`src/rtl/fetch_unit.sv`:
```
// Instruction fetch for a 16-bit-word ISA: one- and two-word instructions,
// variable-latency memory handshake, stall hold, branch redirect and halt.
module fetch_unit #(
    parameter logic [31:0] RESET_PC   = 32'h0000_0000,
    parameter logic [4:0]  HLT_OPCODE = 5'b00001
) (
    input  logic        clk,
    input  logic        rst_n,
    input  logic        stall,
    input  logic        branch_valid,
    input  logic [31:0] branch_target,
    output logic        imem_req,
    output logic [31:0] imem_addr,
    input  logic        imem_ready,
    input  logic [15:0] imem_rdata,
    output logic [31:0] Next_inst_addr,
    output logic [4:0]  opcode,
    output logic [2:0]  Rs,
    output logic [2:0]  Rd,
    output logic [4:0]  shmnt,
    output logic [15:0] imm,
    output logic        inst_valid
);

    typedef enum logic [1:0] {FETCH, FETCH_IMM, HALTED} state_t;

    state_t      state, state_nxt;
    logic [31:0] pc, pc_inc;
    logic        accept, two_word;

    // First-word fields of a two-word instruction, held until its immediate arrives
    logic [4:0]  pend_op;
    logic [2:0]  pend_rs, pend_rd;
    logic [4:0]  pend_sh;

    assign pc_inc    = pc + 32'd1;
    assign imem_req  = rst_n && !stall && (state != HALTED);
    assign imem_addr = pc;
    assign accept    = imem_req && imem_ready && !branch_valid;
    assign two_word  = (imem_rdata[15:14] == 2'b11);

    always_comb begin
        state_nxt = state;
        if (branch_valid) begin
            state_nxt = FETCH;
        end else if (accept) begin
            case (state)
                FETCH: begin
                    if (two_word)                             state_nxt = FETCH_IMM;
                    else if (imem_rdata[15:11] == HLT_OPCODE) state_nxt = HALTED;
                end
                FETCH_IMM: state_nxt = FETCH;
                default:   state_nxt = state;
            endcase
        end
    end

    always_ff @(posedge clk or negedge rst_n) begin
        if (!rst_n) state <= FETCH;
        else        state <= state_nxt;
    end

    always_ff @(posedge clk or negedge rst_n) begin
        if (!rst_n) begin
            pc             <= RESET_PC;
            Next_inst_addr <= 32'd0;
            opcode         <= 5'd0;
            Rs             <= 3'd0;
            Rd             <= 3'd0;
            shmnt          <= 5'd0;
            imm            <= 16'd0;
            inst_valid     <= 1'b0;
            pend_op        <= 5'd0;
            pend_rs        <= 3'd0;
            pend_rd        <= 3'd0;
            pend_sh        <= 5'd0;
        end else if (branch_valid) begin
            pc         <= branch_target;
            inst_valid <= 1'b0;
            opcode     <= 5'd0;
        end else if (accept) begin
            pc <= pc_inc;
            if (state == FETCH_IMM) begin
                opcode         <= pend_op;
                Rs             <= pend_rs;
                Rd             <= pend_rd;
                shmnt          <= pend_sh;
                imm            <= imem_rdata;
                Next_inst_addr <= pc_inc;
                inst_valid     <= 1'b1;
            end else if (two_word) begin
                pend_op    <= imem_rdata[15:11];
                pend_rs    <= imem_rdata[10:8];
                pend_rd    <= imem_rdata[7:5];
                pend_sh    <= imem_rdata[4:0];
                inst_valid <= 1'b0;
                opcode     <= 5'd0;
            end else begin
                opcode         <= imem_rdata[15:11];
                Rs             <= imem_rdata[10:8];
                Rd             <= imem_rdata[7:5];
                shmnt          <= imem_rdata[4:0];
                Next_inst_addr <= pc_inc;
                inst_valid     <= 1'b1;
            end
        end else if (!stall) begin
            // Nothing completed: NOP bubble, other fields keep their values
            inst_valid <= 1'b0;
            opcode     <= 5'd0;
        end
    end

endmodule

```
`config.mk`:
```
export PLATFORM = asap7
export DESIGN_NAME = fetch_unit
export DESIGN_NICKNAME = d
export VERILOG_FILES = /design/src/rtl/fetch_unit.sv
export SDC_FILE = /design/constraint.sdc
export NUM_CORES = 1
export LEC_CHECK = 0
export BUFFER_PORTS_ARGS = -buffer_cell BUFx2_ASAP7_75t_R
export CAP_MARGIN = 15
export CORE_MARGIN = 1
export CORE_UTILIZATION = 45
export CORNER = TC
export CTS_BUF_LIST = BUFx2_ASAP7_75t_R
export DETAILED_ROUTE_END_ITERATION = 16
export GPL_ROUTABILITY_DRIVEN = 1
export PLACE_DENSITY = 0.76
export SYNTH_ARGS = -nofsm -noshare
export SYNTH_HDL_FRONTEND = slang
export SYNTH_SLANG_ARGS = --single-unit
export TNS_END_PERCENT = 5
```
`constraint.sdc`:
```
# times in ps, capacitances in fF
create_clock -name clk -period 384 [get_ports clk]
set_clock_uncertainty 20 [all_clocks]
set_input_delay 57.6 -clock clk [delete_from_list [all_inputs] [get_ports clk]]
set_output_delay 57.6 -clock clk [all_outputs]
set_load 1 [all_outputs]
```
== Word-level counts from Yosys, hierarchy flattened ==
Index checks and enable logic that the tools add are counted.
Storage, ports and cells
  bits in registers: 115
  latch bits: 0
  RAM bits: 0
  bits in read-only memories: 0
  input port bits: 53
  output and inout port bits: 98
  logic and storage cells: 61
  memories kept: 0
Operators by class
  add/subtract/negate cells: 1
  multiply operators: 0
  divide/modulo/power cells: 0
  order comparisons: 0
  eq/ne operators: 7
  shift operators: 0
  muxes and demuxes: 25
  bitwise operators: 2
  reduce and logical (&&, ||, !) cells: 13
Operators by type and width (count)
  2-to-1 mux 32 bit: 4
  2-to-1 mux 5 bit: 7
  adder 32 x 1 -> 32 bit (second input constant): 1
  2-to-1 mux 3 bit: 4
  AND reduction 3 bit: 3
  2-to-1 mux 2 bit: 4
  equality test 5 x 1 -> 1 bit (second input constant): 1
  2-to-1 mux 1 bit: 5
  logical AND 1 bit: 4
  != test 4 bit (second input constant): 1
  case mux 2 bit (2 select lines): 1
  AND reduction 4 bit: 1
  != test 3 x 1 -> 1 bit (second input constant): 1
  nonzero test 3 bit: 1
  equality test 2 x 1 -> 1 bit (second input constant): 1
  equality test 2 bit (second input constant): 1
  logical NOT 1 bit: 2
  logical NOT 2 bit: 1
  != test 2 x 1 -> 1 bit (second input constant): 1
  != test 2 bit (second input constant): 1
  inverter 1 bit: 2
  nonzero test 2 bit: 1

== Logic depth before layout (Yosys ltp) ==
Gate-level depths: netlist of run 1.
  depth after elaboration: 7
  depth in mapped cells: 9
  gate-level depth less buffers: 6

== Worst setup path before layout of run 1 ==
No wires, ideal clock.
  path type: register -> register
  start point: reg pc[5] (netlist: imem_addr[5])
  end point: reg pc[20] (netlist: imem_addr[20])
  arrival: 303.6 ps
  required time: 335.5 ps
  slack: 31.9 ps
  stages on the path, launching flop included: 8
  buffers on the path: 2
  clock period less this slack: 352.1 ps
  cell sequence: DFFASRHQNx1 OR3x1 BUFx2 OR4x2 BUFx6f OR3x1 OA211x2 AOI221x1
On the way
  longest elaborated chain between the ends: 3
RTL lines
  from (decl): line 28  | logic [31:0] pc, pc_inc;
  from (signal assigned): line 78  | pc <= branch_target;
  from (signal assigned): line 82  | pc <= pc_inc;
  adder 32 x 1 -> 32 bit: line 36  | assign pc_inc = pc + 32'd1;
  2-to-1 mux 32 bit: line 81  | end else if (accept) begin
  2-to-1 mux 32 bit: line 77  | end else if (branch_valid) begin
No other way between the ends. The select of a mux whose other input is x is not followed.
A chain may end at the register's enable or synchronous reset.

== Worst setup path after layout of run 1 ==
  start point: reg pc[11] (netlist: imem_addr[11])
  end point: reg pc[24] (netlist: imem_addr[24])
Same word-level chain as after synthesis.

==> flow_metrics.env, run 1 <==
export IMPL_slowest_delay_ps=76
export IMPL_p_leak_nw=87.8
export IMPL_synthFlopType="DFFASRHQNx1"
export IMPL_relSlewSlack=0.257
export IMPL_rsz0062_at_grt="false"
export IMPL_drive_above_1_share=0.449
export IMPL_p_clk_frac=0.247
export IMPL_worstPathMaxFanout=12
export IMPL_via_per_inst=6.62
export IMPL_dpl_cell_count=1012
export IMPL_synth_comb_area_leader="compound AO/OA/AOI/OAI gates"
export IMPL_ir_drop_mv=2.62
export IMPL_outcome="finished clean"
export IMPL_comb_power_share=0.306
export IMPL_clockRootBuffer="BUFx2"
export IMPL_period_share=0.931
export IMPL_p_seq_frac=0.447
export IMPL_ys_seq_area_frac=0.474
export IMPL_boundaryPins=151
export IMPL_critPathArrivalTime_ps=418
export IMPL_grt_start_max_net_pins=72
export IMPL_holdPathEnd="imm[8]"
export IMPL_dieArea_sq_um=265
export IMPL_grt_pass1_vias=7149
export IMPL_stdcell_count=1166
export IMPL_synth_xor_area_share=0.0331
export IMPL_num_rows=52
export IMPL_end_kind="flip-flop"
export IMPL_hold_ws_ps=8.23
export IMPL_worst_ep_required_time_ps=444
export IMPL_setup_violations=0
export IMPL_cts_sinks=115
export IMPL_drt_total_wl_um=2270
export IMPL_most_common_layout_cells="BUFx2 (286), DFFASRHQNx1 (115), TIEHIx1 (115)"
export IMPL_drt_iter0_markers=205
export IMPL_overflow=0
export IMPL_r2r_end="imem_addr[24]"
export IMPL_cts_buffers=17
export IMPL_cts_clk_slew_worst_paths_ps=40
export IMPL_synth_compound_area_frac=0.210
export IMPL_fin_crit_ps=358
export IMPL_worst_setup_path_start_kind="flip-flop"
export IMPL_diodes=0
export IMPL_p_sw_mw=0.314
export IMPL_crit_top_cell="OR3x1"
export IMPL_ff2ff_path_depth=6
export IMPL_gp_congestion=0.588
export IMPL_fin_tns_setup_ps=0
export IMPL_fin_nets=1102
export IMPL_hold_start="imem_rdata[8]"
export IMPL_crit_chain="OR4x1 > OR4x2 > BUFx3 > OR3x1 > OR3x1 > AO31x2"
export IMPL_area_growth_pct=33.4
export IMPL_die_w_um=16.3
export IMPL_hold_viol=0
export IMPL_crit_type="reg2reg"
export IMPL_netlist_instances=650
export IMPL_rrSetupSlack_ps=26
export IMPL_synth_cell_types=35
export IMPL_fp_dieH_um=16.3
export IMPL_worst_pin_slew_ps=238
export IMPL_final_antenna_net_count=0
export IMPL_syn_avg_cell_area_sq_um=0.141
export IMPL_n_fill_cell=1030
export IMPL_drc_errors=0
export IMPL_ys_warnings_count=1
export IMPL_holdPathStages=4
export IMPL_layout_commonest_cell="BUFx2"
export IMPL_cts_htree_levels=4
export IMPL_sw_frac_of_total=0.354
export IMPL_start_util=0.459
export IMPL_synthAdderAreaFrac=0
export IMPL_clk_latency_ps=83
export IMPL_vias=7715
export IMPL_max_freq_mhz=2800
export IMPL_dr_pass1_iters=4
export IMPL_slowest_stage="DFFASRHQNx1"
export IMPL_min_path_type="in2reg"
export IMPL_core_sq_um=200
export IMPL_routedWlPerCell_um=1.95
export IMPL_p_int_mw=0.573
export IMPL_clock_path_buffers=2
export IMPL_place_detailed_hpwl_um=1600
export IMPL_ys_ff_latch=115
export IMPL_r2r_start="imem_addr[11]"
export IMPL_synthArstFlopShare=1.00
export IMPL_io_buffer_count=150
export IMPL_cts_tree="built"
export IMPL_power_density_mw_per_mm2=7230
export IMPL_grt_pass1_wl_um=3540
export IMPL_netlist_area_sq_um=91.9
export IMPL_finalPower_mw=0.887
export IMPL_maxCapViolCount=0
export IMPL_grt_use_total=0.104
export IMPL_synth_simple_gate_area_frac=0.194
export IMPL_slew_viol_final=0
[layout make-up]
type,count,area [sq um],area share
Sequential cell,115,43.6,0.355
Multi-Input combinational cell,381,40.3,0.328
Timing Repair Buffer,308,23.1,0.189
Tie cell,115,5.03,0.0410
Inverter,111,4.86,0.0396
Tap cell,104,3.03,0.0247
Clock inverter,15,1.53,0.0125
Clock buffer,17,1.24,0.0101
[worst max-delay path by stage]
stage,start,endpoint,slack (ps),depth (start not counted)
after global placement,imem_addr[11],imem_addr[25],37,6
after floorplan,imem_addr[5],imem_addr[20],32,7
after detailed placement,imem_addr[11],imem_addr[24],34,6
after global routing,imem_addr[11],imem_addr[25],19,6
final,imem_addr[11],imem_addr[24],26,6
after CTS,state[1],imem_req,12,5
[synth_stat cells (all sizes together), types with 17 or more instances]
master	number	area share
AND2	36	0.034
OA21	38	0.042
DFFASRHQN	115	0.47
OA211	17	0.022
XNOR2	19	0.033
INV	111	0.053
AO21	46	0.044
BUF	42	0.035
NAND2	59	0.056
OR3	28	0.027
OR4	25	0.028
[critical path, delay by kind of cell, from the launching register on]
kind	cells	cell delay [ps]
compound gates	1	22
simple gates	4	199
buf+inv	1	36
flops	1	76
[stage by stage]
stage               setup slack (ps)  utilization  cell area [sq um]
global route                    19.4        0.613                123
detailed placement              33.7        0.554                111
global placement                37.4        0.554                111
CTS                             11.9        0.604                121
finish                          26.3        0.613                123
floorplan                       31.9            -               96.9
[kinds of logic after synthesis]
kind of cell              Yosys count
and+or+nand+nor                   196
AOI/OAI and AO/OA                 166
buffers and inverters             153
DFF                               115
xor gates and xnor gates           19
other                               1
[sequential cells by signal, indices dropped and copies added (netlist names)]
signal,cells
Next_inst_addr,32
imem_addr,32
imm,16
opcode,5
pend_op,5
pend_sh,5
shmnt,5
Rd,3
Rs,3
pend_rd,3
pend_rs,3
state,2
inst_valid,1
[power by group through the flow]
stage / clock network [mW] / logic, mW / registers [mW]
after global placement: 0 / 0.247 / 0.406
after floorplan: 0 / 0.155 / 0.405
after CTS: 0.221 / 0.267 / 0.396
final: 0.219 / 0.271 / 0.396
after detailed placement: 0 / 0.250 / 0.406
after global routing: 0.234 / 0.286 / 0.399
[repair_timing]
action	4_1_cts	5_1_grt
setup endpoints to repair	0	1
setup buffers	0	2
hold endpoints to repair	125	36
resized for setup	0	0
hold buffers	97	23
[routing by layer]
layer,global-route usage,wire length [um]
M6,0,0
M7,0,0
M5,0.0275,89
M4,0.0313,277
M3,0.214,1130
M2,0.238,775
Power figures use the tool's default switching activity.
==> run 2, diff against run 1 <==
PLACE_DENSITY = 0.69   (was 0.76)
==> flow_metrics.env, run 2 (synthesis results as in run 1) <==
export IMPL_diodes=0
export IMPL_clock_path_buffers=2
export IMPL_slowest_stage="DFFASRHQNx1"
export IMPL_crit_type="reg2reg"
export IMPL_worst_ep_required_time_ps=427
export IMPL_postLayoutCellArea_sq_um=123
export IMPL_p_leak_nw=88.1
export IMPL_stdcell_count=1168
export IMPL_slowest_delay_ps=91
export IMPL_post_cts_resized=0
export IMPL_drt_total_wl_um=2250
export IMPL_overflow=0
export IMPL_clockRootBuffer="BUFx2"
export IMPL_rrSetupSlack_ps=14
export IMPL_cts_buffers=17
export IMPL_power_density_mw_per_mm2=7230
export IMPL_fin_tns_setup_ps=0
export IMPL_dieArea_sq_um=265
export IMPL_grt_start_max_net_pins=60
export IMPL_clk_latency_ps=86
export IMPL_period_share=0.963
export IMPL_area_growth_pct=33.7
export IMPL_hold_viol=0
export IMPL_end_kind="flip-flop"
export IMPL_cts_sinks=115
export IMPL_outcome="finished clean"
export IMPL_final_antenna_net_count=0
export IMPL_core_sq_um=200
export IMPL_path_delay_family="simple AND/OR/NAND/NOR gates"
export IMPL_die_w_um=16.3
export IMPL_cts_tree="built"
export IMPL_boundaryPins=151
export IMPL_cts_clk_slew_worst_paths_ps=42
export IMPL_fp_dieH_um=16.3
export IMPL_grt_use_total=0.102
export IMPL_dpl_cell_count=1010
export IMPL_drc_errors=0
export IMPL_rsz0062_at_grt="false"
export IMPL_setup_violations=0
export IMPL_critPathArrivalTime_ps=413
export IMPL_cts_htree_levels=4
export IMPL_relSlewSlack=0.425
export IMPL_most_common_layout_cells="BUFx2 (293), DFFASRHQNx1 (115), TIEHIx1 (115)"
export IMPL_path_buf_inv=1
export IMPL_place_detailed_hpwl_um=1530
export IMPL_slew_viol_final=0
export IMPL_fin_util=0.614
export IMPL_placed_cell_area_sq_um=111
export IMPL_start_util=0.459
export IMPL_num_rows=52
export IMPL_worst_pin_slew_ps=184
export IMPL_max_freq_mhz=2700
export IMPL_fin_nets=1105
export IMPL_drive_above_1_share=0.450
export IMPL_vias=7581
export IMPL_worst_setup_path_start_kind="flip-flop"
export IMPL_grt_pass1_vias=6794
export IMPL_io_buffer_count=150
export IMPL_crit_chain="OR4x1 > OR4x2 > BUFx6f > OR3x1 > OA211x2 > AOI221x1"
export IMPL_fin_crit_ps=370
export IMPL_drt_iter0_markers=147
export IMPL_maxCapViolCount=0
export IMPL_worstPathMaxFanout=10
export IMPL_routedWlPerCell_um=1.93
export IMPL_grt_pass1_wl_um=3440
export IMPL_ir_drop_mv=2.30
export IMPL_min_path_type="in2reg"
export IMPL_layout_commonest_cell="BUFx2"
export IMPL_via_per_inst=6.49
export IMPL_gp_congestion=0.568
export IMPL_dr_pass1_iters=3
## run 2: worst min-delay path: stages
cell and delay [ps]:
BUFx2 15, BUFx2 22, BUFx2 20, OA21x2 22
## run 2: final timing paths
path / from / to / depth (start not counted)
setup / recovery: imem_addr[8] / imem_addr[20] / 6
hold reg to reg: pend_op[3] / pend_op[3] / 1
hold / removal: imem_rdata[14] / imm[14] / 4
setup reg to reg: imem_addr[8] / imem_addr[20] / 6
max in group asynchronous: rst_n / imem_addr[0] / 3
min in group asynchronous: rst_n / imem_addr[29] / 3
## run 2: cell type report
type	count	area, sq um
Tie cell	115	5.03
Timing Repair Buffer	311	23.4
Inverter	111	4.86
Sequential cell	115	43.6
Fill cell	1055	77.3
Clock buffer	17	1.24
Multi-Input combinational cell	381	40.3
Clock inverter	14	1.52
Tap cell	104	3.03
## run 2: report_power, final
part	internal [mW]	switching, mW
clock network	0.0644	0.159
logic	0.144	0.123
registers	0.364	0.0332
total	0.573	0.316
## run 2: per-layer routing
layer | up-vias | wire [um] | part of all wire | GRT usage
M7 | - | 0 | 0 | 0
M6 | 0 | 0 | 0 | 0
M5 | 0 | 71 | 0.032 | 0.0246
M4 | 86 | 278 | 0.12 | 0.0350
M3 | 531 | 1090 | 0.49 | 0.198
M2 | 4120 | 809 | 0.36 | 0.242
M1 | 2844 | - | - | -
## run 2: per-stage QoR
stage / hold slack (ps) / power (mW) / setup WS (ps)
floorplan: 16.4 / 0.560 / 31.9
global placement: 36.4 / 0.652 / 27.0
detailed placement: 36.4 / 0.654 / 23.2
CTS: 0.156 / 0.886 / 18.1
global route: 0.304 / 0.917 / 7.51
finish: 7.67 / 0.889 / 14.1
## run 2: repair_timing
| action | CTS | global route |
|---|---|---|
| endpoints found under the hold margin | 81 | 32 |
| hold buffers | 105 | 22 |
| setup buffers | 0 | 0 |
==> run 3, diff against run 2 <==
==> constraint.sdc (replaced) <==
# times in ps, capacitances in fF
create_clock -name clk -period 384 [get_ports clk]
set_clock_uncertainty 20 [all_clocks]
set_input_delay 19.2 -clock clk [delete_from_list [all_inputs] [get_ports clk]]
set_output_delay 19.2 -clock clk [all_outputs]
set_load 1 [all_outputs]
==> flow_metrics.env, run 3 (synthesis results as in run 1) <==
export IMPL_setup_slack_ps=8.46
export IMPL_ir_drop_mv=2.50
export IMPL_crit_type="reg2reg"
export IMPL_worst_ep_required_time_ps=445
export IMPL_fin_tns_setup_ps=0
export IMPL_critPathArrivalTime_ps=437
export IMPL_grt_start_max_net_pins=66
export IMPL_cts_htree_levels=4
export IMPL_place_detailed_hpwl_um=1540
export IMPL_dpl_cell_count=1011
export IMPL_grt_pass1_vias=7590
export IMPL_fin_nets=1226
export IMPL_overflow=0
export IMPL_drt_total_wl_um=2420
export IMPL_fin_util=0.658
export IMPL_core_sq_um=200
export IMPL_clk_latency_ps=83
export IMPL_hold_ws_ps=3.31
export IMPL_slew_viol_final=0
export IMPL_most_common_layout_cells="BUFx2 (413), DFFASRHQNx1 (115), TIEHIx1 (115)"
export IMPL_area_growth_pct=43.3
export IMPL_drive_above_1_share=0.507
export IMPL_gp_congestion=0.582
export IMPL_p_leak_nw=97.6
export IMPL_worst_setup_path_start_kind="flip-flop"
export IMPL_vias=8191
export IMPL_grt_use_total=0.110
export IMPL_io_buffer_count=150
export IMPL_boundaryPins=151
export IMPL_dpl_worst_slack_ps=29.8
export IMPL_start_util=0.459
export IMPL_min_path_type="in2reg"
export IMPL_routedWlPerCell_um=1.88
export IMPL_worstPathMaxFanout=13
export IMPL_stdcell_count=1290
export IMPL_post_cts_setup_buffers=0
export IMPL_cts_tree="built"
export IMPL_relSlewSlack=0.277
export IMPL_cts_buffers=17
export IMPL_max_freq_mhz=2660
export IMPL_layout_commonest_cell="BUFx2"
export IMPL_dr_pass1_iters=4
export IMPL_diodes=0
export IMPL_cts_sinks=115
export IMPL_die_w_um=16.3
export IMPL_power_density_mw_per_mm2=6950
export IMPL_grt_pass1_wl_um=3760
export IMPL_dieArea_sq_um=265
export IMPL_outcome="finished clean"
export IMPL_drc_errors=0
export IMPL_maxCapViolCount=0
export IMPL_setup_violations=0
export IMPL_clockRootBuffer="BUFx2"
export IMPL_fp_dieH_um=16.3
export IMPL_end_kind="flip-flop"
export IMPL_cts_clk_slew_worst_paths_ps=37
export IMPL_rsz0062_at_grt="false"
export IMPL_hold_viol=0
export IMPL_drt_iter0_markers=213
export IMPL_worst_pin_slew_ps=231
export IMPL_num_rows=52
export IMPL_fin_crit_ps=376
export IMPL_period_share=0.978
export IMPL_final_antenna_net_count=0
export IMPL_clock_path_buffers=2
export IMPL_via_per_inst=6.35
-- run 3: changes by cell type in the layout (fill, tap and decap cells not counted), sizes merged --
cell,previous run,this run
BUF,328,449
INV,124,125
-- run 3: path summary, 6_finish.rpt --
kind                                    from       endpoint  slack (ps)  cells past startpoint
setup / recovery               imem_addr[11]  imem_addr[24]           8                      7
hold reg to reg                        Rd[0]          Rd[0]          35                      1
min in group asynchronous              rst_n     inst_valid           7                      7
setup reg to reg               imem_addr[11]  imem_addr[24]           8                      7
max in group asynchronous              rst_n          Rs[2]         204                      8
hold / removal             branch_target[20]  imem_addr[20]           3                      7
-- run 3: layer usage --
layer	vias up	global-route usage	wire length, um
M7	-	0	0
M2	4396	0.246	835
M1	3087	-	-
M4	108	0.0342	290
M5	0	0.0289	83
M3	600	0.227	1210
M6	0	0	0
-- run 3: worst max-delay path, stage by stage (launching register included) --
cell and delay [ps]:
DFFASRHQNx1 78, OR4x1 50, OR4x2 69, BUFx3 36, OR3x1 43, OR3x1 36, AO31x2 21, BUFx2 18
-- run 3: per-stage QoR --
step	cell area, sq um	power, mW
2_1_floorplan	96.9	0.560
3_3_place_gp	111	0.652
3_5_place_dp	111	0.654
4_1_cts	129	0.909
5_1_grt	132	0.947
6_report	132	0.915
-- run 3: timing repair --
action,in CTS,in global routing
gates resized for setup,0,0
endpoints found under the setup margin,0,0
hold buffers,211,36
endpoints found under the hold margin,199,24
-- run 3: power breakdown --
| part | total [mW] | internal, mW | switching, mW | leakage (nW) |
|---|---|---|---|---|
| Sequential | 0.398 | 0.365 | 0.0332 | 20.8 |
| Combinational | 0.295 | 0.164 | 0.131 | 74.1 |
| Clock | 0.222 | 0.0640 | 0.158 | 2.71 |
| Total | 0.915 | 0.593 | 0.322 | 97.6 |
-- run 3: final cells by class --
type	count	area [sq um]
fillers	1009	68.4
multi-input cells	381	40.3
flip-flops and latches	115	43.6
clock inverters	15	1.53
inverters	111	4.86
repair buffers	432	32.2
well taps	104	3.03
clock buffers	17	1.24
tie cells	115	5.03
